File: config.mk
export PLATFORM = asap7
export DESIGN_NAME = vector_reduce_accumulator
export DESIGN_NICKNAME = d
export VERILOG_FILES = /design/src/rtl/vector_reduce_accumulator.sv
export SDC_FILE = /design/constraint.sdc
export NUM_CORES = 1
export LEC_CHECK = 0
export BUFFER_PORTS_ARGS = -buffer_cell BUFx2_ASAP7_75t_R
export CORE_AREA = 1 1 20.5 20.7
export CORNER = TC
export CTS_BUF_LIST = BUFx8_ASAP7_75t_R
export CTS_CLUSTER_DIAMETER = 8
export DETAILED_ROUTE_END_ITERATION = 16
export DIE_AREA = 0 0 21.5 21.7
export HOLD_SLACK_MARGIN = 6.0
export REMOVE_ABC_BUFFERS = 1
export SKIP_LAST_GASP = 1
export SLEW_MARGIN = 20
export SYNTH_ARGS = -nofsm -noshare
export SYNTH_HDL_FRONTEND = slang
export SYNTH_SLANG_ARGS = --single-unit
File: constraint.sdc
# times in ps, capacitances in fF
create_clock -name clk -period 670 [get_ports clk]
set_clock_uncertainty 20 [all_clocks]
set_input_delay 100.5 -clock clk [delete_from_list [all_inputs] [get_ports clk]]
set_output_delay 100.5 -clock clk [all_outputs]
set_load 0.5 [all_outputs]
File: src/rtl/vector_reduce_accumulator.sv
// vector_reduce_accumulator
// Accepts packed vectors of unsigned products and adds their elements into a
// running accumulator, one element per cycle. Chunks are summed until one
// arrives flagged as last. The finished dot product is then held on the output
// until the consumer accepts it.
//
// Build option: define VREDUCE_SAT_EN to clamp the accumulator at its maximum
// value and raise a sticky out_overflow. Without it the accumulator wraps and
// out_overflow is tied low.
module vector_reduce_accumulator #(
  parameter int unsigned VECTOR_SIZE = 8,
  parameter int unsigned DATA_WIDTH  = 16,
  parameter int unsigned ACC_WIDTH   = 32
) (
  input  logic                              clk,
  input  logic                              rst,
  input  logic                              in_valid,
  output logic                              in_ready,
  input  logic [DATA_WIDTH*VECTOR_SIZE-1:0] in_vector,
  input  logic                              in_last,
  output logic                              out_valid,
  input  logic                              out_ready,
  output logic [ACC_WIDTH-1:0]              out_sum,
  output logic [7:0]                        out_chunks,
  output logic                              out_overflow,
  output logic                              busy
);

  localparam int unsigned IdxW = (VECTOR_SIZE > 1) ? $clog2(VECTOR_SIZE) : 1;
  localparam logic [IdxW-1:0] IdxLast = IdxW'(VECTOR_SIZE - 1);

  typedef enum logic [1:0] {
    StIdle,
    StReduce,
    StOutput
  } state_e;

  state_e                            state_q, state_d;
  logic [DATA_WIDTH*VECTOR_SIZE-1:0] vec_q, vec_d;
  logic                              last_q, last_d;
  logic [IdxW-1:0]                   idx_q, idx_d;
  logic [ACC_WIDTH-1:0]              acc_q, acc_d;
  logic [7:0]                        chunks_q, chunks_d;

  logic [DATA_WIDTH-1:0]             elem;
  logic [ACC_WIDTH-1:0]              elem_ext;
  logic [ACC_WIDTH-1:0]              acc_add;

  // Select the element addressed by the reduction index from the latched vector.
  always_comb begin
    elem = '0;
    for (int unsigned i = 0; i < VECTOR_SIZE; i++) begin
      if (idx_q == IdxW'(i)) begin
        elem = vec_q[DATA_WIDTH*i +: DATA_WIDTH];
      end
    end
    elem_ext = ACC_WIDTH'(elem);
  end

`ifdef VREDUCE_SAT_EN
  logic [ACC_WIDTH:0] sum_ext;
  logic               sat_hit;
  logic               ovf_q, ovf_d;

  // Saturating adder: the extra carry bit flags an add that overflowed.
  always_comb begin
    sum_ext = {1'b0, acc_q} + {1'b0, elem_ext};
    sat_hit = sum_ext[ACC_WIDTH];
    acc_add = sat_hit ? {ACC_WIDTH{1'b1}} : sum_ext[ACC_WIDTH-1:0];
  end

  // Sticky overflow: set by any clamped add, cleared only when the sum is taken.
  always_comb begin
    ovf_d = ovf_q;
    if (state_q == StReduce && sat_hit) begin
      ovf_d = 1'b1;
    end else if (state_q == StOutput && out_ready) begin
      ovf_d = 1'b0;
    end
  end

  // Overflow flag register.
  always_ff @(posedge clk or posedge rst) begin
    if (rst) begin
      ovf_q <= 1'b0;
    end else begin
      ovf_q <= ovf_d;
    end
  end

  assign out_overflow = ovf_q;
`else
  // Wrapping adder: the carry out is simply discarded.
  always_comb begin
    acc_add = acc_q + elem_ext;
  end

  assign out_overflow = 1'b0;
`endif

  // Next-state and handshake logic for the IDLE/REDUCE/OUTPUT sequence.
  always_comb begin
    state_d   = state_q;
    vec_d     = vec_q;
    last_d    = last_q;
    idx_d     = idx_q;
    acc_d     = acc_q;
    chunks_d  = chunks_q;
    in_ready  = 1'b0;
    out_valid = 1'b0;

    unique case (state_q)
      StIdle: begin
        in_ready = 1'b1;
        if (in_valid) begin
          vec_d    = in_vector;
          last_d   = in_last;
          idx_d    = '0;
          chunks_d = (chunks_q == 8'hFF) ? chunks_q : chunks_q + 8'd1;
          state_d  = StReduce;
        end
      end

      StReduce: begin
        acc_d = acc_add;
        if (idx_q == IdxLast) begin
          idx_d = '0;
          // A non-final chunk leaves the partial sum in place for the next one.
          state_d = last_q ? StOutput : StIdle;
        end else begin
          idx_d = idx_q + 1'b1;
        end
      end

      StOutput: begin
        out_valid = 1'b1;
        if (out_ready) begin
          acc_d    = '0;
          chunks_d = '0;
          state_d  = StIdle;
        end
      end

      default: begin
        state_d = StIdle;
      end
    endcase
  end

  // State and datapath registers; reset discards any partial sum.
  always_ff @(posedge clk or posedge rst) begin
    if (rst) begin
      state_q  <= StIdle;
      vec_q    <= '0;
      last_q   <= 1'b0;
      idx_q    <= '0;
      acc_q    <= '0;
      chunks_q <= '0;
    end else begin
      state_q  <= state_d;
      vec_q    <= vec_d;
      last_q   <= last_d;
      idx_q    <= idx_d;
      acc_q    <= acc_d;
      chunks_q <= chunks_d;
    end
  end

  assign out_sum    = acc_q;
  assign out_chunks = chunks_q;
  assign busy       = (state_q != StIdle);

endmodule

==> results.yml, run 1 <==
grt:
  total_grt_overflow: 0
  grt_max_degree: 108
  grt.total_usage_pct: 9.554
  first_global_vias: 10020
  first_pass_grt_wire_length_mm: 5.589
logic_synthesis:
  syn_area_um2: 150.5
  dominantRegCellSynth: "DFFASRHQNx1_ASAP7_75t_R"
  synth_area_per_cell_um2: 0.1439
  yosys_warnings: 1
  synth_simple_gate_area_share_pct: 21.76
  synth.lib_cells_used.distinct: 47
  synth_seq_area_share_pct: 43.82
  synth-seq-cells: 174
  area_share_of_xor_xnor_cells_in_the_synthesized_design_pct: 2.780
  async_flop_share_pct: 100.0
  synth_compound_gate_area_share_pct: 24.37
  synth_comb_area_leader: "compound AO/OA/AOI/OAI gates"
  synthAdderAreaFrac_pct: 1.356
  syn-instance-count: 1046
drt:
  m3WireLength_mm: 1.763
  postRouteWirelength_mm: 3.678
  detail_route.iter0.violations: 258
  drt_pass1_iterations: 4
  drc_errors: 0
  wl_m2_mm: 1.471
  detail_route.wl_per_cell_um: 2.423
  num_vias: 11100
  wl_m4_um: 324
  antenna_violating_nets_post_route: 0
  drt-vias-per-instance: 7.314
power_and_ir_drop:
  report.power.total_mw: 2.317
  p_sw_share_pct: 39.38
  static-leakage-power_nw: 120.4
  share_of_total_power_in_combinational_logic_pct: 61.4
  p_per_area_mw_per_mm2: 13100
  clock_power_share_pct: 9.8
  vdd_ir_drop_max_mv: 3.709
  net-switching-power_uw: 912.4
  share_seq_of_total_power_pct: 28.8
  internal-power_mw: 1.405
die:
  rows: 72
  die-area_um2: 466.6
  initial_core_util_pct: 39.83
  io_pins: 177
  chipHeight_um: 21.70
  placeable_core_region_um2: 377.9
  floorplan.die.width_um: 21.50
worst_setup_path:
  endpoint_kind: "flop"
  timing.critical_path.slowest_stage_cell: "DFFASRHQNx1_ASAP7_75t_R"
  critPathArrivalTime_ps: 666
  worst_path_largest_cell_delay_ps: 94
  crit_fanout: 19
  crit_top_cell: "OA31x2_ASAP7_75t_R"
  criticalPathCategory: "reg2reg"
  start_kind: "flop"
  cp_data_required_time_ps: 698
  worstPathCellList: "BUFx3 > AND2x2 > AO21x1 > OA22x2 > OA211x2 > FAx1 > NAND2x1 > AND4x1 > OA31x2 > OA31x2 > OA211x2 > OA21x2 > OA31x2 > NOR3x1 > AO211x2"
min_path:
  hold_path.class: "in2async"
timing:
  grt_setup_unrepaired: "false"
  max_clock_freq_mhz: 1568
  fin_worst_hold_slack_ps: 20.45
  tightest_slew_ps: 293.9
  finalSetupViolCount: 0
  hold_violations: 0
  fin_crit_sh_pct: 95.16
  period_minus_slack_ps: 637.6
  tns_ps: 0
  slew_headroom_pct: 8.158
  slew_viol_final: 0
finish:
  area_of_combinational_cells_with_multiple_inputs_um2: 75.67
  nets_finish: 1497
  final_cell_mix: "BUFx2_ASAP7_75t_R, DFFASRHQNx1_ASAP7_75t_R, TIEHIx1_ASAP7_75t_R, OA21x2_ASAP7_75t_R, NAND2x1_ASAP7_75t_R"
  flow.area_growth_from_synthesis_pct: 17.55
  nFillCells: 2019
  post_route_cells_drive_above_1_share_pct: 40.10
  layout.cells.most_common: "BUFx2_ASAP7_75t_R"
  final-seq-area_um2: 65.96
  fin_cells: 1518
  num_antenna_cells: 0
cts:
  clock_tree_from_tritoncts: "done"
  cts.root.buffer_cell: "BUFx8_ASAP7_75t_R"
  numClockSinks: 174
  path_clk_slew_ps: 19
  cts_setup_buffers: 0
  postCtsResizedCells: 0
  hold_buffer_count_at_cts: 0
  htree_num_levels: 4
  cts_buffers: 17
  worstSkewPairLatency_ps: 73
  cts.path.max_buffers: 2
place:
  place_hpwl_mm: 2.694
  place.detailed.instances: 1487
  finalWeightedCongestion: 0.5905
  io_buffer_count: 175
run:
  max_cap_viol_count: 0
run_status:
  run_status: "completed"
## area by class of cell
cell class	instances	share of cell area (%)
Clock buffer	19	1.879
Clock inverter	11	0.8322
Inverter	69	1.755
Multi-Input combinational cell	729	42.77
Sequential cell	174	37.28
Tap cell	144	2.373
Tie cell	175	4.326
Timing Repair Buffer	197	8.792
## worst max-delay path: cells and delay by family (launching register included)
family / cells / cell delay (ps)
flops: 1 / 94
simple gates: 4 / 94
buf+inv: 1 / 52
compound gates: 9 / 298
fa+ha+maj: 1 / 49
## state kept, by name (all words and copies together) (netlist names)
name	count
vec_q	128
out_sum	32
out_chunks	8
idx_q	3
state_q	2
last_q	1
## cell usage after synthesis, drive strengths merged (23+ instances only)
cell,number,area [um2]
BUF,72,5.745
INV,69,3.062
NOR2,26,2.274
OA211,25,2.916
XNOR2,23,3.703
OR3,65,5.701
NAND2,134,11.72
OA21,150,15.31
AND3,36,3.149
AND2,32,2.799
OAI21,28,3.266
OR2,36,3.149
AO21,55,4.826
DFFASRHQN,174,65.96
## power by group through the flow
stage	Sequential [mW]	Clock, mW	Combinational, mW
detailed placement	0.674	0	1.42
global placement	0.676	0	1.41
floorplan	0.675	0	1.25
global route	0.678	0.239	1.49
CTS	0.667	0.230	1.42
finish	0.666	0.227	1.42
## worst paths after layout
path	startpoint	endpoint	slack, ps	cells after the start
hold / removal	rst	out_chunks[1]	20	2
hold reg to reg	vec_q[110]	vec_q[110]	37	1
min in group clk	in_vector[2]	vec_q[2]	28	2
max in group asynchronous	rst	vec_q[69]	437	4
setup / recovery	idx_q[0]	out_sum[18]	32	15
setup reg to reg	idx_q[0]	out_sum[18]	32	15
## stage by stage
step	instance area, um2	setup slack [ps]	util (%)
2_1_floorplan	152.3	-486.9	-
3_3_place_gp	171.7	48.09	45.44
4_1_cts	176.5	38.14	46.71
5_1_grt	176.9	14.87	46.82
6_report	176.9	32.43	46.82
3_5_place_dp	171.7	41.72	45.44
## per-layer routing
| layer | part of all wire [%] | vias up | GRT usage, % |
|---|---|---|---|
| M1 | - | 4076 | - |
| M2 | 40 | 6312 | 23.04 |
| M3 | 48 | 610 | 18.32 |
| M4 | 8.8 | 105 | 2.748 |
| M5 | 3.2 | 0 | 2.914 |
| M6 | 0 | 0 | 0 |
| M7 | 0 | - | 0 |
## kinds of logic after synthesis
family | after synthesis
other cells | 2
compound gates | 323
xor+xnor | 26
fa+ha+maj | 15
flops | 174
simple gates | 365
buf+inv | 141
Power figures use the tool's default switching activity.
==> run 2, diff against run 1 <==
--- a/config.mk
+++ b/config.mk
@@ -8,12 +8,13 @@
 export BUFFER_PORTS_ARGS = -buffer_cell BUFx2_ASAP7_75t_R
 export CORE_AREA = 1 1 20.5 20.7
 export CORNER = TC
-export CTS_BUF_LIST = BUFx8_ASAP7_75t_R
+export CTS_BUF_LIST = BUFx8_ASAP7_75t_R BUFx16f_ASAP7_75t_R
 export CTS_CLUSTER_DIAMETER = 8
 export DETAILED_ROUTE_END_ITERATION = 16
 export DIE_AREA = 0 0 21.5 21.7
 export HOLD_SLACK_MARGIN = 6.0
 export REMOVE_ABC_BUFFERS = 1
+export SETUP_SLACK_MARGIN = 15.0
 export SKIP_LAST_GASP = 1
 export SLEW_MARGIN = 20
 export SYNTH_ARGS = -nofsm -noshare
==> run 2 against run 1 <==
Compared with the run above:
- final area up 1.2%
- die area unchanged
- routed wire length down 0.14%
- worst setup slack better by 23 ps
- highest routed layer unchanged
==> results.yml, run 2 (synthesized netlist as in run 1, its figures left out) <==
grt:
  first_pass_grt_wire_length_mm: 5.594
  grt_max_degree: 108
  total_grt_overflow: 0
  grt.total_usage_pct: 9.566
  first_global_vias: 9979
finish:
  nFillCells: 2006
  layout.cells.most_common: "BUFx2_ASAP7_75t_R"
  post_route_cells_drive_above_1_share_pct: 40.19
  regMostFlops: "vec_q"
  postLayoutCoreUtil_pct: 47.40
  largest_register_ffs: 128
  nets_finish: 1499
  final_cell_mix: "BUFx2_ASAP7_75t_R, DFFASRHQNx1_ASAP7_75t_R, TIEHIx1_ASAP7_75t_R, OA21x2_ASAP7_75t_R, NAND2x1_ASAP7_75t_R"
  flow.area_growth_from_synthesis_pct: 19.01
  num_antenna_cells: 0
worst_setup_path:
  ff2ff_setup_slack_ps: 55
  worst_r2r_path_depth: 15
  criticalPathCategory: "reg2reg"
  reg_to_reg_start: "idx_q[1]"
  endpoint_kind: "flop"
  crit_fanout: 11
  critical_path.startpoint: "idx_q[1]"
  crit-reg2reg-capture: "out_sum[24]"
  start_kind: "flop"
  cp_data_required_time_ps: 708
  critPathArrivalTime_ps: 652
run_status:
  run_status: "completed"
drt:
  detail_route.wl_per_cell_um: 2.416
  m3WireLength_mm: 1.741
  num_vias: 11130
  drc_errors: 0
  postRouteWirelength_mm: 3.673
  detail_route.iter0.violations: 278
  drt_pass1_iterations: 3
  wl_m2_mm: 1.471
  antenna_violating_nets_post_route: 0
  drt-vias-per-instance: 7.322
  wl_m4_um: 340
cts:
  cts.root.buffer_cell: "BUFx8_ASAP7_75t_R"
  clock_tree_from_tritoncts: "done"
  numClockSinks: 174
  postCtsResizedCells: 0
  htree_num_levels: 4
  worstSkewPairLatency_ps: 91
  cts.path.max_buffers: 2
  path_clk_slew_ps: 15
  cts_buffers: 17
timing:
  finalSetupViolCount: 0
  fin_worst_hold_slack_ps: 12.65
  slew_headroom_pct: 20.08
  tightest_slew_ps: 255.7
  max_clock_freq_mhz: 1627
  fin_crit_sh_pct: 91.73
  period_minus_slack_ps: 614.6
  slew_viol_final: 0
  grt_setup_unrepaired: "false"
  hold_violations: 0
die:
  placeable_core_region_um2: 377.9
  die-area_um2: 466.6
  initial_core_util_pct: 39.83
  io_pins: 177
  chipHeight_um: 21.70
  floorplan.die.width_um: 21.50
  rows: 72
power_and_ir_drop:
  report.power.total_mw: 2.422
  vdd_ir_drop_max_mv: 4.622
  p_per_area_mw_per_mm2: 13520
  static-leakage-power_nw: 124.4
min_path:
  hold_path.class: "in2reg"
  min_delay_worst_endpoint: "vec_q[124]"
  holdPathStages: 3
  hold_path.startpoint: "in_vector[124]"
run:
  max_cap_viol_count: 0
place:
  io_buffer_count: 175
  finalWeightedCongestion: 0.5905
  place_hpwl_mm: 2.694
[run 2: per-stage QoR]
step	setup TNS, ps	worst slack, ps	instances	instance area (um2)
after floorplan	-61825	-486.9	1147	152.3
after global placement	0	48.09	1487	171.7
after detailed placement	0	41.72	1487	171.7
after CTS	0	33.62	1517	178.8
after global routing	0	39.39	1520	179.1
final	0	55.38	1520	179.1
[run 2: layer usage]
metal	global-route usage, %	vias to the layer above	share of wire (%)
M6	0	0	0
M7	0	-	0
M3	18.25	653	47
M5	2.734	0	3.2
M2	23.02	6280	40
M1	-	4080	-
M4	3.109	116	9.3
[run 2: worst max-delay path by stage]
stage,endpoint,slack [ps],cells past startpoint
6_report,out_sum[24],55,15
5_1_grt,out_sum[24],39,15
4_1_cts,out_sum[24],34,15
3_5_place_dp,out_sum[20],42,15
3_3_place_gp,out_sum[20],48,15
2_1_floorplan,vec_q[110],-487,4
[run 2: layout make-up]
| cell class | count | area, um2 | area share [%] |
|---|---|---|---|
| tie | 175 | 7.655 | 4.273 |
| inverter | 69 | 3.106 | 1.734 |
| timing repair buffer | 199 | 15.43 | 8.611 |
| sequential | 174 | 65.96 | 36.82 |
| multi-input combinational | 729 | 75.67 | 42.24 |
| clock buffer | 19 | 5.657 | 3.158 |
| clock inverter | 11 | 1.473 | 0.8220 |
| tap | 144 | 4.199 | 2.344 |
[run 2: critical path: stages, from the launching register on]
cell and delay (ps):
DFFASRHQNx1_ASAP7_75t_R 86, BUFx3_ASAP7_75t_R 38, NAND2x1_ASAP7_75t_R 23, OR2x2_ASAP7_75t_R 28, AO21x1_ASAP7_75t_R 17, OA211x2_ASAP7_75t_R 34
FAx1_ASAP7_75t_R 39, NAND2x1_ASAP7_75t_R 20, AND4x1_ASAP7_75t_R 35, OA31x2_ASAP7_75t_R 31, OA31x2_ASAP7_75t_R 29, OA211x2_ASAP7_75t_R 32
OA21x2_ASAP7_75t_R 36, OA31x2_ASAP7_75t_R 57, OA211x2_ASAP7_75t_R 37, OR3x1_ASAP7_75t_R 16
[run 2: power by group]
group	total [mW]	leakage, nW	switching (mW)	internal [mW]
logic	1.43	82.2	0.653	0.776
clock network	0.327	10.1	0.139	0.188
registers	0.667	32.1	0.138	0.528
[run 2: what timing repair did]
item                                    in CTS  in global routing
hold buffers                                 0                  1
hold endpoints to repair                     0                  1
setup buffers                                0                  2
endpoints found under the setup margin       0                  2
==> run 3, diff against run 2 <==
--- a/config.mk
+++ b/config.mk
@@ -13,7 +13,6 @@
 export DETAILED_ROUTE_END_ITERATION = 16
 export DIE_AREA = 0 0 21.5 21.7
 export HOLD_SLACK_MARGIN = 6.0
-export REMOVE_ABC_BUFFERS = 1
 export SETUP_SLACK_MARGIN = 15.0
 export SKIP_LAST_GASP = 1
 export SLEW_MARGIN = 20
==> run 3 against run 2 <==
Compared with the run above:
- the run now ends with max-slew violations unresolved
- clock power is 2% higher
- routed wire length is 9.0% higher
- die area is the same
- sequential power up 3.0%
- utilization rose by 0.18 points
- critical path depth is 1 lower
- cell count fell by 0.26%
- fmax down 1.0%
- clock-buffer cell count is the same
- global-route usage grew 0.72 points
- largest power group unchanged
==> results.yml, run 3 (synthesized netlist as in run 1, its figures left out) <==
die:
  chipHeight_um: 21.70
  floorplan.die.width_um: 21.50
  initial_core_util_pct: 39.83
  rows: 72
  io_pins: 177
  placeable_core_region_um2: 377.9
  die-area_um2: 466.6
finish:
  num_antenna_cells: 0
  flow.area_growth_from_synthesis_pct: 19.47
  nFillCells: 2003
  final_cell_mix: "BUFx2_ASAP7_75t_R, DFFASRHQNx1_ASAP7_75t_R, TIEHIx1_ASAP7_75t_R, OA21x2_ASAP7_75t_R, NAND2x1_ASAP7_75t_R"
  largest_register_ffs: 128
  regMostFlops: "vec_q"
  nets_finish: 1494
  post_route_cells_drive_above_1_share_pct: 39.94
  layout.cells.most_common: "BUFx2_ASAP7_75t_R"
  fin_cells: 1516
worst_setup_path:
  reg_to_reg_start: "idx_q[1]"
  cp_data_required_time_ps: 710
  critPathArrivalTime_ps: 661
  start_kind: "flop"
  worst_r2r_path_depth: 14
  crit-reg2reg-capture: "out_sum[18]"
  crit_fanout: 11
  endpoint_kind: "flop"
  critical_path.startpoint: "idx_q[1]"
  criticalPathCategory: "reg2reg"
  ff2ff_setup_slack_ps: 49
  crit_end: "out_sum[18]"
cts:
  cts.path.max_buffers: 2
  path_clk_slew_ps: 14
  cts.root.buffer_cell: "BUFx8_ASAP7_75t_R"
  numClockSinks: 174
  cts_buffers: 17
  clock_tree_from_tritoncts: "done"
  cts_setup_buffers: 0
  worstSkewPairLatency_ps: 85
  htree_num_levels: 4
timing:
  tightest_slew_ps: 323.5
  grt_setup_unrepaired: "false"
  hold_violations: 0
  finalSetupViolCount: 0
  max_clock_freq_mhz: 1610
  slew_viol_final: 13
  slew_headroom_pct: -1.101
  period_minus_slack_ps: 621.0
  fin_crit_sh_pct: 92.69
  tns_ps: 0
grt:
  total_grt_overflow: 0
  first_global_vias: 10060
  first_pass_grt_wire_length_mm: 5.910
  grt.total_usage_pct: 10.29
  grt_max_degree: 174
power_and_ir_drop:
  static-leakage-power_nw: 125.0
  p_per_area_mw_per_mm2: 13570
  vdd_ir_drop_max_mv: 4.947
  report.power.total_mw: 2.441
place:
  finalWeightedCongestion: 0.5704
  place.detailed.instances: 1482
  io_buffer_count: 175
  place_hpwl_mm: 3.022
min_path:
  hold_path.class: "in2async"
drt:
  detail_route.iter0.violations: 407
  detail_route.wl_per_cell_um: 2.642
  postRouteWirelength_mm: 4.005
  drt-vias-per-instance: 7.450
  drc_errors: 0
  antenna_violating_nets_post_route: 0
  num_vias: 11290
  drt_pass1_iterations: 4
run:
  max_cap_viol_count: 0
run_status:
  run_status: "complete, but fails checks"
  failed_checks: "max-slew violations"
-- run 3: cell count changes in the layout (fill, tap and decap cells not counted) --
| cell | before | now |
|---|---|---|
| INVx6_ASAP7_75t_R | 2 | 1 |
| BUFx24_ASAP7_75t_R | 0 | 2 |
| CKINVDCx8_ASAP7_75t_R | 0 | 1 |
| CKINVDCx5p33_ASAP7_75t_R | 0 | 1 |
| INVx4_ASAP7_75t_R | 3 | 4 |
| INVx1_ASAP7_75t_R | 66 | 67 |
| BUFx3_ASAP7_75t_R | 16 | 12 |
| INVx3_ASAP7_75t_R | 6 | 1 |
| BUFx6f_ASAP7_75t_R | 4 | 1 |
| INVx5_ASAP7_75t_R | 0 | 3 |
-- run 3: worst min path at each step --
stage                         end  slack, ps
detailed placement  out_chunks[7]         39
finish                  vec_q[93]         15
global route            vec_q[93]         12
floorplan               vec_q[16]         35
CTS                     vec_q[93]         12
global placement    out_chunks[7]         38
-- run 3: repair_timing --
item	CTS	global route
endpoints found under the hold margin	1	0
hold buffers	1	0
resized for setup	0	0
-- run 3: cell type report --
class	instances	area (um2)	share of cell area, %
Clock buffer	19	5.657	3.146
Clock inverter	12	2.070	1.151
Inverter	69	3.106	1.727
Multi-Input combinational cell	729	75.67	42.08
Sequential cell	174	65.96	36.68
Tap cell	144	4.199	2.335
Tie cell	175	7.655	4.257
Timing Repair Buffer	194	15.51	8.627
-- run 3: power by group --
part	total [mW]	internal, mW	leakage [nW]	switching, mW
clock network	0.335	0.190	10.5	0.145
registers	0.687	0.528	32.1	0.158
logic	1.42	0.771	82.4	0.649
total	2.44	1.49	125	0.952
-- run 3: worst max-delay path: stages (launching register included) --
cell and delay (ps):
DFFASRHQNx1_ASAP7_75t_R 93, NAND2x1_ASAP7_75t_R 56, OA22x2_ASAP7_75t_R 36, OA211x2_ASAP7_75t_R 31, AO21x2_ASAP7_75t_R 28, FAx1_ASAP7_75t_R 33, NAND2x1_ASAP7_75t_R 20, AND4x1_ASAP7_75t_R 35
OA31x2_ASAP7_75t_R 31, OA31x2_ASAP7_75t_R 29, OA211x2_ASAP7_75t_R 31, OA21x2_ASAP7_75t_R 35, OA31x2_ASAP7_75t_R 55, OA31x2_ASAP7_75t_R 36, AO211x2_ASAP7_75t_R 23
-- run 3: per-stage QoR --
stage                     cell area, um2  hold slack, ps  worst slack [ps]  utilization [%]
after floorplan                    158.1           34.68             74.93                -
after global placement             171.2           38.19             66.78            45.29
after detailed placement           171.2           39.31             57.69            45.29
after CTS                          179.0           11.66             46.82            47.35
after global routing               179.8           12.48             33.56            47.58
final                              179.8           15.19             48.96            47.58
-- run 3: routing by layer --
layer	global-route usage, %	wire [um]
M3	20.58	1972
M5	2.632	127
M7	0	0
M4	3.058	337
M2	24.14	1568
M6	0	0
